--- src/rtl/gpio.sv ---
// gpio: Wishbone B4 classic slave with general-purpose outputs, synchronized
// inputs and per-bit rising-edge interrupt capture.
//
// Register map (byte address bits [4:2], bits [1:0] ignored):
//   0 OUT     RW   drives gpio_out_o
//   1 IN      RO   synchronized gpio_in_i
//   2 EDGE_EN RW   per-bit rising-edge detect enable
//   3 PENDING RW1C captured edges
//   4 IRQ_EN  RW   per-bit interrupt enable
//   5..7      unmapped (error termination)
//
// Ports:
//   clk_i, rst_i            clock, synchronous active-high reset
//   gpio_cyc_i/stb_i/we_i   bus cycle, slave strobe, write enable
//   gpio_sel_i              byte lane selects
//   gpio_adr_i              byte address
//   gpio_dat_i/gpio_dat_o   write / read data
//   gpio_ack_o/gpio_err_o   single-cycle registered terminations
//   gpio_in_i               asynchronous input pins
//   gpio_out_o              registered output pins
//   gpio_irq_o              registered level interrupt
module gpio #(
  parameter int unsigned WIDTH     = 8,
  parameter int unsigned ADR_WIDTH = 32,
  parameter int unsigned DAT_WIDTH = 32,
  parameter int unsigned SEL_WIDTH = 4
) (
  input  logic                 clk_i,
  input  logic                 rst_i,
  input  logic                 gpio_stb_i,
  input  logic                 gpio_cyc_i,
  input  logic                 gpio_we_i,
  input  logic [SEL_WIDTH-1:0] gpio_sel_i,
  input  logic [ADR_WIDTH-1:0] gpio_adr_i,
  input  logic [DAT_WIDTH-1:0] gpio_dat_i,
  output logic [DAT_WIDTH-1:0] gpio_dat_o,
  output logic                 gpio_ack_o,
  output logic                 gpio_err_o,
  input  logic [WIDTH-1:0]     gpio_in_i,
  output logic [WIDTH-1:0]     gpio_out_o,
  output logic                 gpio_irq_o
);

  typedef enum logic [2:0] {
    REG_OUT   = 3'd0,
    REG_IN    = 3'd1,
    REG_EDGE  = 3'd2,
    REG_PEND  = 3'd3,
    REG_IRQEN = 3'd4
  } reg_e;

  logic [WIDTH-1:0]     out_q, out_d;
  logic [WIDTH-1:0]     edge_q, edge_d;
  logic [WIDTH-1:0]     pend_q, pend_d;
  logic [WIDTH-1:0]     irqen_q, irqen_d;
  logic [WIDTH-1:0]     sync1_q, sync2_q, prev_q;
  logic                 ack_q, ack_d;
  logic                 err_q, err_d;
  logic                 irq_q, irq_d;
  logic [DAT_WIDTH-1:0] dat_q, dat_d;

  logic [WIDTH-1:0]     wmask;
  logic [WIDTH-1:0]     wdata;
  logic [WIDTH-1:0]     clr;
  logic [WIDTH-1:0]     rise;
  logic [DAT_WIDTH-1:0] rdata;
  logic                 access;
  logic                 bad;
  reg_e                 idx;

  // Only adr[4:2], the low data bits and the low lanes are used.
  logic unused;
  assign unused = ^{gpio_adr_i, gpio_dat_i, gpio_sel_i};

  // Byte lane n gates bits [8n+7:8n].
  for (genvar b = 0; b < WIDTH; b++) begin : g_mask
    assign wmask[b] = gpio_sel_i[b/8];
  end

  assign wdata  = gpio_dat_i[WIDTH-1:0];
  assign idx    = reg_e'(gpio_adr_i[4:2]);
  assign access = gpio_cyc_i & gpio_stb_i & ~ack_q & ~err_q;
  assign bad    = (gpio_adr_i[4:2] > 3'd4) || (gpio_we_i && idx == REG_IN);
  assign rise   = sync2_q & ~prev_q & edge_q;

  always_comb begin
    rdata = '0;
    case (idx)
      REG_OUT:   rdata[WIDTH-1:0] = out_q;
      REG_IN:    rdata[WIDTH-1:0] = sync2_q;
      REG_EDGE:  rdata[WIDTH-1:0] = edge_q;
      REG_PEND:  rdata[WIDTH-1:0] = pend_q;
      REG_IRQEN: rdata[WIDTH-1:0] = irqen_q;
      default:   rdata = '0;
    endcase
  end

  always_comb begin
    out_d   = out_q;
    edge_d  = edge_q;
    irqen_d = irqen_q;
    clr     = '0;
    ack_d   = 1'b0;
    err_d   = 1'b0;
    dat_d   = '0;
    if (access) begin
      if (bad) begin
        err_d = 1'b1;
      end else begin
        ack_d = 1'b1;
        if (gpio_we_i) begin
          case (idx)
            REG_OUT:   out_d   = (out_q & ~wmask) | (wdata & wmask);
            REG_EDGE:  edge_d  = (edge_q & ~wmask) | (wdata & wmask);
            REG_PEND:  clr     = wdata & wmask;
            REG_IRQEN: irqen_d = (irqen_q & ~wmask) | (wdata & wmask);
            default:   ;
          endcase
        end else begin
          dat_d = rdata;
        end
      end
    end
    // A new edge outranks a simultaneous W1C of the same bit.
    pend_d = (pend_q & ~clr) | rise;
    irq_d  = |(pend_q & irqen_q);
  end

  always_ff @(posedge clk_i) begin
    if (rst_i) begin
      out_q   <= '0;
      edge_q  <= '0;
      pend_q  <= '0;
      irqen_q <= '0;
      sync1_q <= '0;
      sync2_q <= '0;
      prev_q  <= '0;
      ack_q   <= 1'b0;
      err_q   <= 1'b0;
      irq_q   <= 1'b0;
      dat_q   <= '0;
    end else begin
      out_q   <= out_d;
      edge_q  <= edge_d;
      pend_q  <= pend_d;
      irqen_q <= irqen_d;
      sync1_q <= gpio_in_i;
      sync2_q <= sync1_q;
      prev_q  <= sync2_q;
      ack_q   <= ack_d;
      err_q   <= err_d;
      irq_q   <= irq_d;
      dat_q   <= dat_d;
    end
  end

  assign gpio_dat_o = dat_q;
  assign gpio_ack_o = ack_q;
  assign gpio_err_o = err_q;
  assign gpio_out_o = out_q;
  assign gpio_irq_o = irq_q;

endmodule
--- config.mk ---
export PLATFORM = ihp-sg13g2
export DESIGN_NAME = gpio
export DESIGN_NICKNAME = d
export VERILOG_FILES = /design/src/rtl/gpio.sv
export SDC_FILE = /design/constraint.sdc
export NUM_CORES = 1
export LEC_CHECK = 0
export ABC_AREA = 1
export BUFFER_PORTS_ARGS = -buffer_cell sg13g2_buf_4
export CORE_ASPECT_RATIO = 1.2
export CORE_MARGIN = 24
export CORE_UTILIZATION = 47
export CTS_CLUSTER_DIAMETER = 100
export CTS_CLUSTER_SIZE = 4
export DETAILED_ROUTE_END_ITERATION = 6
export PLACE_DENSITY = 0.78
export SYNTH_ARGS = -nofsm -noshare
export SYNTH_HDL_FRONTEND = slang
export SYNTH_SLANG_ARGS = --single-unit
export TNS_END_PERCENT = 1
--- constraint.sdc ---
create_clock -name clk_i -period 1.07 [get_ports clk_i]
set_clock_uncertainty 0.2 [all_clocks]
set_input_delay 0.1605 -clock clk_i [delete_from_list [all_inputs] [get_ports clk_i]]
set_output_delay 0.1605 -clock clk_i [all_outputs]
set_load 0.005 [all_outputs]
* After elaboration in Yosys (flattened, before gate mapping)
Cells that the tools add are included.
Word-level totals: register bits 91, bits in latches 0, RAM bits 0, ROM bits 0, input port bits 81, output and inout bits 43, word-level logic and storage cells 56, memories 0
Cells by class: add/sub/neg operators 0, $mul 0, divide/modulo/power cells 0, $lt $le $gt $ge 1, equality and inequality tests 4, shifts and indexed selects 0, muxes and demuxes 7, bitwise gates (word level) 22, reductions and logical operators 10
Operators by type and width (number):
- bitwise AND 8 bit | 8
- one-hot mux 8 bit (5 select lines) | 1
- two-way mux 8 bit | 4
- bitwise OR 8 bit | 4
- inverter 8 bit | 3
- AND reduction 4 bit | 3
- OR reduction 8 bit | 1
- == test 3 x 2 -> 1 bit (second input constant) | 2
- inverter 1 bit | 4
- OR reduction 4 bit | 1
- bitwise AND 1 bit | 3
- == test 3 x 1 -> 1 bit (second input constant) | 1
- == test 3 bit (second input constant) | 1
- greater-than comparator 3 bit (second input constant) | 1
- logical NOT 3 bit | 1
- OR reduction 3 bit | 1
- two-way mux 1 bit | 2
- OR reduction 2 bit | 1
- logical AND 1 bit | 1
- logical OR 1 bit | 1

* Longest topological paths before layout
Gate-level depths: netlist (run 1).
word-level depth 8, gate-level depth with buffers 8, depth with buffers taken out 7

* Worst setup path before layout (run 1)
OpenSTA, ideal clock, no wires.
path type register to register, from register err_q (netlist: gpio_err_o), to register edge_q[0], library setup time 0.119 ns, arrival time 0.760 ns, required time 0.751 ns, slack -0.009 ns, cell stages (with the launch flop) 9, path buffers 2, period minus slack after synthesis 1.079 ns, cell sequence dfrbpq_1 > inv_1 > nand2_1 > nor3_2 > buf_8 > buf_8 > nand3_1 > nand2_1 > nor2_1
Between the ends: cells in the longest elaborated chain, start to end 3
RTL lines:
- from (decl) | RTL line 58 | logic err_q, err_d;
- from (signal assigned) | RTL line 151 | err_q <= err_d;
- inverter 1 bit | RTL line 82 | assign access = gpio_cyc_i & gpio_stb_i & ~ack_q & ~err_q;
- bitwise AND 1 bit | RTL line 82
- AND reduction 4 bit (no source line)
- to (signal assigned) | RTL line 144 | edge_q <= edge_d;
- to (decl) | RTL line 53 | logic [WIDTH-1:0] edge_q, edge_d;
Every way passes these cells. A chain may end at the register's enable or synchronous reset.

* Worst setup path in the final report (run 1)
from register err_q (netlist: gpio_err_o), to register out_q[0] (netlist: gpio_out_o[0])
Between the ends: cells in the longest elaborated chain, start to end 3
RTL lines:
- inverter 1 bit | RTL line 82
- bitwise AND 1 bit | RTL line 82
- AND reduction 4 bit (no source line)
- to (signal assigned) | RTL line 143 | out_q <= out_d;
- to (decl) | RTL line 52 | logic [WIDTH-1:0] out_q, out_d;
Every way passes these cells.

==> flow_results.xml, run 1 <==
<?xml version="1.0" encoding="UTF-8"?>
<metrics>
  <group name="floorplanning">
    <metric name="die_width" unit="um">152</metric>
    <metric name="tap_cell_count" unit="">0</metric>
    <metric name="die_height" unit="um">173</metric>
    <metric name="floorplan.rows" unit="">32</metric>
    <metric name="effective_utilization_at_floorplan" unit="%">48.7</metric>
    <metric name="fp.coreArea" unit="um^2">12500</metric>
    <metric name="design.portCount" unit="">124</metric>
    <metric name="floorplan.die_area" unit="um^2">26300</metric>
  </group>
  <group name="clocking">
    <metric name="clock_tree.buffer_depth" unit="">2</metric>
    <metric name="cts_tree" unit="">built</metric>
    <metric name="post_cts_hold_buffer_count" unit="">18</metric>
    <metric name="insertion_delay" unit="ns">0.33</metric>
    <metric name="clkSinkCount" unit="">67</metric>
    <metric name="tritoncts.num_buffers" unit="">17</metric>
    <metric name="cts.reportedPaths.clkPinSlew" unit="ns">0.03</metric>
    <metric name="h-tree-depth" unit="">4</metric>
    <metric name="cts_root_buf" unit="">sg13g2_buf_4</metric>
  </group>
  <group name="cells_and_area">
    <metric name="diodes" unit="">0</metric>
    <metric name="n_fill_cell" unit="">608</metric>
    <metric name="layout_commonest_cell" unit="">sg13g2_nand2_1</metric>
    <metric name="area_of_the_multi_input_gates" unit="um^2">2310</metric>
    <metric name="instances_no_fill" unit="">603</metric>
    <metric name="final_layout_size_suffix_gt1_share" unit="%">21.9</metric>
    <metric name="ff_latch_area" unit="um^2">3290</metric>
    <metric name="num-nets-final" unit="">673</metric>
    <metric name="area.growth.synth_to_final" unit="%">39.4</metric>
    <metric name="final_cell_mix" unit="">sg13g2_nand2_1 (68), sg13g2_tiehi (67), sg13g2_dfrbpq_1 (63), sg13g2_nor2_1 (56), sg13g2_buf_4 (48)</metric>
  </group>
  <group name="worst_setup_path">
    <metric name="worst_path_arrival" unit="ns">1.15</metric>
    <metric name="crit_path_start_kind" unit="">flop</metric>
    <metric name="r2r_end" unit="">gpio_out_o[0]$_SDFFE_PP0P_</metric>
    <metric name="timing.reg2reg.worst_path_depth" unit="">9</metric>
    <metric name="critical_r2r_launch" unit="">gpio_err_o$_SDFF_PP0_</metric>
    <metric name="critical-path-top-cell-by-count" unit="">sg13g2_nand2_2</metric>
    <metric name="critical_setup_path_class" unit="">flop to flop</metric>
    <metric name="critical_path_peak_fanout" unit="">6</metric>
    <metric name="r2r_setup_slack" unit="ns">-0.06</metric>
    <metric name="cp-end-kind" unit="">flop</metric>
    <metric name="timing.critical_path.max_delay_family" unit="">simple AND/OR/NAND/NOR gates</metric>
    <metric name="crit_slowest_cell" unit="">sg13g2_dfrbpq_1</metric>
    <metric name="critical_path_required" unit="ns">1.08</metric>
    <metric name="timing.critical_path.buf_inv" unit="">3</metric>
    <metric name="timing.critical_path.slowest_cell_delay" unit="ns">0.18</metric>
    <metric name="crit_path_cell_chain" unit="">inv_2 -&gt; nand2_2 -&gt; nor3_2 -&gt; buf_8 -&gt; buf_8 -&gt; nand2_2 -&gt; nand2_2 -&gt; nand2_2 -&gt; nor2_2</metric>
  </group>
  <group name="grt">
    <metric name="globalRoutemetal2Util" unit="%">17.0</metric>
    <metric name="groute.layer.metal4.usage" unit="%">0.221</metric>
    <metric name="grt_overflow" unit="">0</metric>
    <metric name="grt_use_total" unit="%">6.31</metric>
    <metric name="grt_max_degree" unit="">17</metric>
    <metric name="grt_pass1_vias" unit="">2958</metric>
    <metric name="grt.busiest_layer" unit="">Metal2</metric>
    <metric name="antenna_found_initial" unit="">0</metric>
    <metric name="first_pass_grt_wire_length" unit="um">18700</metric>
    <metric name="metal3_usage" unit="%">8.96</metric>
  </group>
  <group name="power">
    <metric name="pwr_density_cell" unit="nW/um^2">668</metric>
    <metric name="report.power.total" unit="mW">5.68</metric>
    <metric name="worst_ir_drop_vdd" unit="uV">10900</metric>
    <metric name="cellLeakagePower" unit="nW">314</metric>
  </group>
  <group name="run">
    <metric name="max_cap_violations" unit="">0</metric>
  </group>
  <group name="yosys">
    <metric name="post_synth_and_or_nand_nor_area_fraction" unit="%">31.3</metric>
    <metric name="avgSynthCellArea" unit="um^2">14.9</metric>
    <metric name="synth_sequential_area_ratio" unit="%">53.8</metric>
    <metric name="synth-seq-cells" unit="">67</metric>
    <metric name="yosys_warnings" unit="">1</metric>
    <metric name="synthesized_area_fraction_occupied_by_ao_oa_aoi_and_oai_cells" unit="%">5.50</metric>
    <metric name="synth.distinct_cells" unit="">21</metric>
    <metric name="post_synth_main_area_contributors" unit="">sg13g2_dfrbpq_1 (54%), sg13g2_nand2_1 (8.9%), sg13g2_nor2_1 (7.6%), sg13g2_nand3_1 (5.8%), sg13g2_a21oi_1 (4.2%)</metric>
    <metric name="combinational_family_with_the_most_area_after_synthesis" unit="">simple AND/OR/NAND/NOR gates</metric>
    <metric name="yosysTopAreaCellShare" unit="%">53.8</metric>
    <metric name="synth_flop_cell" unit="">sg13g2_dfrbpq_1</metric>
    <metric name="mux_contribution_to_synthesized_area" unit="%">0</metric>
    <metric name="syn-instance-count" unit="">409</metric>
    <metric name="synth_area" unit="um^2">6100</metric>
    <metric name="synth_xor_area_share" unit="%">0</metric>
    <metric name="cell_type_with_the_largest_total_area_after_synthesis" unit="">sg13g2_dfrbpq_1</metric>
  </group>
  <group name="route">
    <metric name="dr.first_iter.drc_count" unit="">136</metric>
    <metric name="routed_wire_length_per_instance" unit="um">19.2</metric>
    <metric name="routed_via_density" unit="">4.75</metric>
    <metric name="dr_total_vias" unit="">2866</metric>
    <metric name="antenna_left" unit="">0</metric>
    <metric name="drt_drc_violations_left" unit="">0</metric>
    <metric name="final_wl" unit="um">11600</metric>
    <metric name="detail_route.first_pass.iterations" unit="">4</metric>
  </group>
  <group name="hold_path">
    <metric name="hold_class" unit="">input pin to flop</metric>
    <metric name="hold_crit_depth" unit="">5</metric>
    <metric name="hold_path_end" unit="">gpio_ack_o$_SDFF_PP0_</metric>
    <metric name="timing.hold.worst.start" unit="">gpio_cyc_i</metric>
  </group>
  <group name="placed_design">
    <metric name="place_inst" unit="">554</metric>
    <metric name="dp.final_hpwl" unit="um">9090</metric>
    <metric name="buffer_ports.inserted" unit="">43</metric>
    <metric name="place_congestion" unit="">0.497</metric>
  </group>
  <group name="timing">
    <metric name="max_slew_margin" unit="%">92.4</metric>
    <metric name="final_hold_viol_count" unit="">3</metric>
    <metric name="max_freq" unit="MHz">884</metric>
    <metric name="fanout_violations" unit="">1</metric>
    <metric name="final-setup-viol-count" unit="">27</metric>
    <metric name="finalWorstSetupSlack" unit="ns">-0.0616</metric>
    <metric name="drv_slew" unit="">0</metric>
    <metric name="final.setup.tns" unit="ns">-0.668</metric>
    <metric name="final_min_period_over_clock_period" unit="%">106</metric>
    <metric name="setup_repair_after_global_routing_missed_its_margin" unit="">true</metric>
    <metric name="period_needed" unit="ns">1.13</metric>
    <metric name="timing.hold.ws" unit="ns">-0.0405</metric>
    <metric name="slew_at_the_pin_closest_to_its_max_slew_limit" unit="ns">0.190</metric>
  </group>
  <group name="status">
    <metric name="outcome" unit="">finished with violations</metric>
    <metric name="failed_checks" unit="">hold timing, fanout limit, setup timing</metric>
  </group>
</metrics>
worst reg2reg max path, delay by kind of cell (launching register included):
family,cells,stage delay (ns)
flip-flops,1,0.18
AND/OR/NAND/NOR,6,0.42
buffers and inverters,3,0.21
synthesized netlist by cell type (4+ instances only):
library cell,n
sg13g2_nand2_2,11
sg13g2_nand3_1,39
sg13g2_nand2_1,75
sg13g2_inv_1,31
sg13g2_nor2_1,64
sg13g2_buf_8,4
sg13g2_nor2_2,5
sg13g2_dfrbpq_1,67
sg13g2_nor2b_1,23
sg13g2_o21ai_1,9
sg13g2_nand3b_1,8
sg13g2_buf_1,31
sg13g2_a21oi_1,28
sg13g2_buf_2,5
cell type report:
type | instances | area share (%)
Clock buffer | 17 | 4.61
Sequential cell | 67 | 38.7
Multi-Input combinational cell | 267 | 27.1
Clock inverter | 13 | 0.832
Tie cell | 91 | 7.76
Inverter | 31 | 2.03
Timing Repair Buffer | 117 | 19.0
sequential cells by signal, indices dropped and copies added (netlist names):
name and cells:
gpio_out_o 8, edge_q 8, sync1_q 8, prev_q 8, gpio_irq_o 1, irqen_q 8, sync2_q 8, gpio_err_o 1
gpio_ack_o 1, pend_q 8, gpio_dat_o 8
routing by layer:
layer | vias up | wire length, um
Metal1 | 1609 | -
Metal2 | 1175 | 6490
Metal3 | 82 | 4450
Metal4 | 0 | 610
Metal5 | - | 0
how the worst max path moves through the flow:
stage                     slack, ns  cells after the start                   from                         end
after global placement         -0.1                      9          gpio_adr_i[2]      edge_q[0]$_SDFFE_PP0P_
after CTS                     -0.09                      9  gpio_ack_o$_SDFF_PP0_  gpio_out_o[7]$_SDFFE_PP0P_
after detailed placement      -0.12                      9             gpio_stb_i  gpio_out_o[7]$_SDFFE_PP0P_
after floorplan              -0.009                      8  gpio_err_o$_SDFF_PP0_      edge_q[0]$_SDFFE_PP0P_
after global routing          -0.14                      9  gpio_err_o$_SDFF_PP0_  gpio_out_o[3]$_SDFFE_PP0P_
final                         -0.06                      9  gpio_err_o$_SDFF_PP0_  gpio_out_o[0]$_SDFFE_PP0P_
power breakdown:
group	total, mW	internal (mW)	switching (mW)
Combinational	0.364	0.186	0.178
Sequential	3.45	3.44	0.0113
Clock	1.87	1.16	0.707
Total	5.68	4.78	0.896
metrics by stage:
stage	hold slack [ns]	area [um^2]	util, %	setup WS [ns]
final	-0.0405	8510	67.8	-0.0616
after detailed placement	0.0503	7630	60.8	-0.124
after floorplan	0.0464	6750	-	-0.00920
after CTS	-0.0629	8460	67.4	-0.0892
after global placement	0.0474	7610	60.7	-0.0995
after global routing	-0.0500	8510	67.8	-0.142
repair_timing:
action / in CTS / in global routing
pin swaps: 7 / 7
setup buffers: 1 / 0
hold endpoints to repair: 53 / 4
setup endpoints to repair: 38 / 60
resized for setup: 15 / 15
cell families (layout without fill, tap and decap cells):
logic type	after synthesis	count (layout)
AND/OR/NAND/NOR	230	230
other	2	91
flip-flops	67	67
AO/OA/AOI/OAI	37	37
buffers and inverters	73	178
No activity file was read; power rests on OpenSTA's default activity.
==> inputs of run 2 (changes only) <==
CORE_ASPECT_RATIO = 0.8   (was 1.2)
==> run 2 against run 1 <==
- the run ends with fanout limit, setup timing unresolved
- via count is 2.6% lower
- global-route usage is 0.081 points lower
- worst hold slack better by 0.047 ns
- largest cell class unchanged
- largest power group unchanged
==> flow_results.xml, run 2 (same netlist as run 1, synthesis figures left out) <==
<?xml version="1.0" encoding="UTF-8"?>
<metrics>
  <group name="power">
    <metric name="power.internal" unit="mW">4.77</metric>
    <metric name="worst_ir_drop_vdd" unit="uV">5100</metric>
    <metric name="power.share.clock" unit="%">33.2</metric>
    <metric name="switching_power" unit="mW">0.907</metric>
    <metric name="power_frac_comb" unit="%">6.2</metric>
    <metric name="pwr-share-seq" unit="%">60.7</metric>
    <metric name="switching_portion_of_total_power" unit="%">16.0</metric>
    <metric name="pwr_density_cell" unit="nW/um^2">673</metric>
    <metric name="cellLeakagePower" unit="nW">310</metric>
  </group>
  <group name="route">
    <metric name="routed_wire_length_per_instance" unit="um">19.2</metric>
    <metric name="drt_drc_violations_left" unit="">0</metric>
    <metric name="dr_total_vias" unit="">2791</metric>
    <metric name="detail_route.first_pass.iterations" unit="">4</metric>
    <metric name="dr.first_iter.drc_count" unit="">144</metric>
    <metric name="final_wl" unit="um">11600</metric>
    <metric name="antenna_left" unit="">0</metric>
    <metric name="routed_via_density" unit="">4.61</metric>
  </group>
  <group name="timing">
    <metric name="slew_at_the_pin_closest_to_its_max_slew_limit" unit="ns">0.195</metric>
    <metric name="timing.hold.ws" unit="ns">0.00698</metric>
    <metric name="final_min_period_over_clock_period" unit="%">110</metric>
    <metric name="drv_slew" unit="">0</metric>
    <metric name="max_freq" unit="MHz">848</metric>
    <metric name="fanout_violations" unit="">1</metric>
    <metric name="setup_repair_after_global_routing_missed_its_margin" unit="">true</metric>
    <metric name="final-setup-viol-count" unit="">28</metric>
    <metric name="final_hold_viol_count" unit="">0</metric>
    <metric name="final.setup.tns" unit="ns">-1.46</metric>
    <metric name="period_needed" unit="ns">1.18</metric>
    <metric name="max_slew_margin" unit="%">92.2</metric>
    <metric name="finalWorstSetupSlack" unit="ns">-0.109</metric>
  </group>
  <group name="cells_and_area">
    <metric name="final_cell_mix" unit="">sg13g2_nand2_1 (74), sg13g2_tiehi (67), sg13g2_dfrbpq_1 (65), sg13g2_nor2_1 (57), sg13g2_buf_4 (50)</metric>
    <metric name="n_fill_cell" unit="">619</metric>
    <metric name="area.growth.synth_to_final" unit="%">38.3</metric>
    <metric name="diodes" unit="">0</metric>
    <metric name="layout_commonest_cell" unit="">sg13g2_nand2_1</metric>
    <metric name="instances_no_fill" unit="">605</metric>
    <metric name="num-nets-final" unit="">675</metric>
    <metric name="final_layout_size_suffix_gt1_share" unit="%">19.5</metric>
  </group>
  <group name="grt">
    <metric name="grt_use_total" unit="%">6.23</metric>
    <metric name="grt_max_degree" unit="">17</metric>
    <metric name="antenna_found_initial" unit="">0</metric>
    <metric name="grt_pass1_vias" unit="">2904</metric>
    <metric name="first_pass_grt_wire_length" unit="um">18200</metric>
    <metric name="grt_overflow" unit="">0</metric>
  </group>
  <group name="placed_design">
    <metric name="place_inst" unit="">553</metric>
    <metric name="buffer_ports.inserted" unit="">43</metric>
    <metric name="place_congestion" unit="">0.538</metric>
    <metric name="dp.final_hpwl" unit="um">9170</metric>
  </group>
  <group name="clocking">
    <metric name="post_cts_hold_buffer_count" unit="">19</metric>
    <metric name="cts_root_buf" unit="">sg13g2_buf_4</metric>
    <metric name="tritoncts.num_buffers" unit="">17</metric>
    <metric name="insertion_delay" unit="ns">0.34</metric>
    <metric name="clkSinkCount" unit="">67</metric>
    <metric name="cts_tree" unit="">built</metric>
    <metric name="cts.reportedPaths.clkPinSlew" unit="ns">0.04</metric>
    <metric name="h-tree-depth" unit="">4</metric>
    <metric name="clock_tree.buffer_depth" unit="">2</metric>
  </group>
  <group name="floorplanning">
    <metric name="floorplan.rows" unit="">26</metric>
    <metric name="die_height" unit="um">150</metric>
    <metric name="effective_utilization_at_floorplan" unit="%">48.8</metric>
    <metric name="tap_cell_count" unit="">0</metric>
    <metric name="fp.coreArea" unit="um^2">12500</metric>
    <metric name="die_width" unit="um">175</metric>
    <metric name="design.portCount" unit="">124</metric>
    <metric name="floorplan.die_area" unit="um^2">26300</metric>
  </group>
  <group name="status">
    <metric name="outcome" unit="">finished with violations</metric>
    <metric name="failed_checks" unit="">fanout limit, setup timing</metric>
  </group>
  <group name="worst_setup_path">
    <metric name="critical-path-top-cell-by-count" unit="">sg13g2_nand2_2</metric>
    <metric name="critical_path_peak_fanout" unit="">4</metric>
    <metric name="crit_path_start_kind" unit="">flop</metric>
    <metric name="worst_path_arrival" unit="ns">1.20</metric>
    <metric name="critical_path_required" unit="ns">1.09</metric>
    <metric name="crit_slowest_cell" unit="">sg13g2_dfrbpq_2</metric>
    <metric name="critical_setup_path_class" unit="">flop to flop</metric>
    <metric name="r2r_setup_slack" unit="ns">-0.11</metric>
    <metric name="crit_path_cell_chain" unit="">inv_2 -&gt; nand2_2 -&gt; nor3_2 -&gt; buf_1 -&gt; nand2_2 -&gt; buf_2 -&gt; nor2_1 -&gt; nor2_2</metric>
    <metric name="cp-end-kind" unit="">flop</metric>
    <metric name="timing.critical_path.slowest_cell_delay" unit="ns">0.18</metric>
  </group>
  <group name="hold_path">
    <metric name="hold_class" unit="">input pin to flop</metric>
  </group>
  <group name="run">
    <metric name="max_cap_violations" unit="">0</metric>
  </group>
</metrics>
## run 2: through the flow
stage / utilization [%] / worst slack, ns / instance area (um^2) / power (mW)
2_1_floorplan: - / -0.00920 / 6750 / 3.65
3_3_place_gp: 60.2 / -0.121 / 7530 / 3.76
3_5_place_dp: 60.2 / -0.149 / 7530 / 3.76
4_1_cts: 66.8 / -0.0840 / 8350 / 5.70
5_1_grt: 67.5 / -0.189 / 8440 / 5.89
6_report: 67.5 / -0.109 / 8440 / 5.68
## run 2: worst paths after layout
path                         startpoint                 endpoint  depth (start not counted)
setup / recovery  gpio_err_o$_SDFF_PP0_  irqen_q[2]$_SDFFE_PP0P_                          8
hold / removal               gpio_cyc_i    gpio_err_o$_SDFF_PP0_                          6
setup reg to reg  gpio_err_o$_SDFF_PP0_  irqen_q[2]$_SDFFE_PP0P_                          8
hold reg to reg   sync1_q[4]$_SDFF_PP0_    sync2_q[4]$_SDFF_PP0_                          1
## run 2: layout make-up
type / instances / area [um^2] / area share (%)
Tie cell: 91 / 660 / 7.83
Inverter: 31 / 172 / 2.04
Sequential cell: 67 / 3290 / 38.9
Multi-Input combinational cell: 267 / 2280 / 27.1
Clock buffer: 17 / 392 / 4.64
Clock inverter: 13 / 70.8 / 0.839
Timing Repair Buffer: 119 / 1570 / 18.6
## run 2: worst max-delay path, delay by kind of cell (launching register included)
| family | cells | cell delay (ns) |
|---|---|---|
| buf+inv | 3 | 0.26 |
| flops | 1 | 0.18 |
| simple gates | 5 | 0.43 |
## run 2: power by group through the flow
stage / Combinational (mW) / Sequential, mW / Clock, mW
5_1_grt: 0.388 / 3.45 / 2.05
3_5_place_dp: 0.285 / 3.48 / 0
3_3_place_gp: 0.280 / 3.48 / 0
4_1_cts: 0.332 / 3.45 / 1.92
6_report: 0.350 / 3.45 / 1.88
2_1_floorplan: 0.171 / 3.48 / 0
## run 2: metal layers
metal / wire length, um / up-vias / track usage (%)
Metal5: 0 / - / 0
Metal4: 213 / 0 / 0
Metal3: 4830 / 37 / 9.61
Metal2: 6570 / 1146 / 16.1
Metal1: - / 1608 / -
## run 2: timing repair
item	4_1_cts	5_1_grt
gates cloned	0	0
pin swaps	2	3
gates resized for setup	9	14
endpoints found under the hold margin	63	2
endpoints found under the setup margin	38	42
setup buffers	1	2
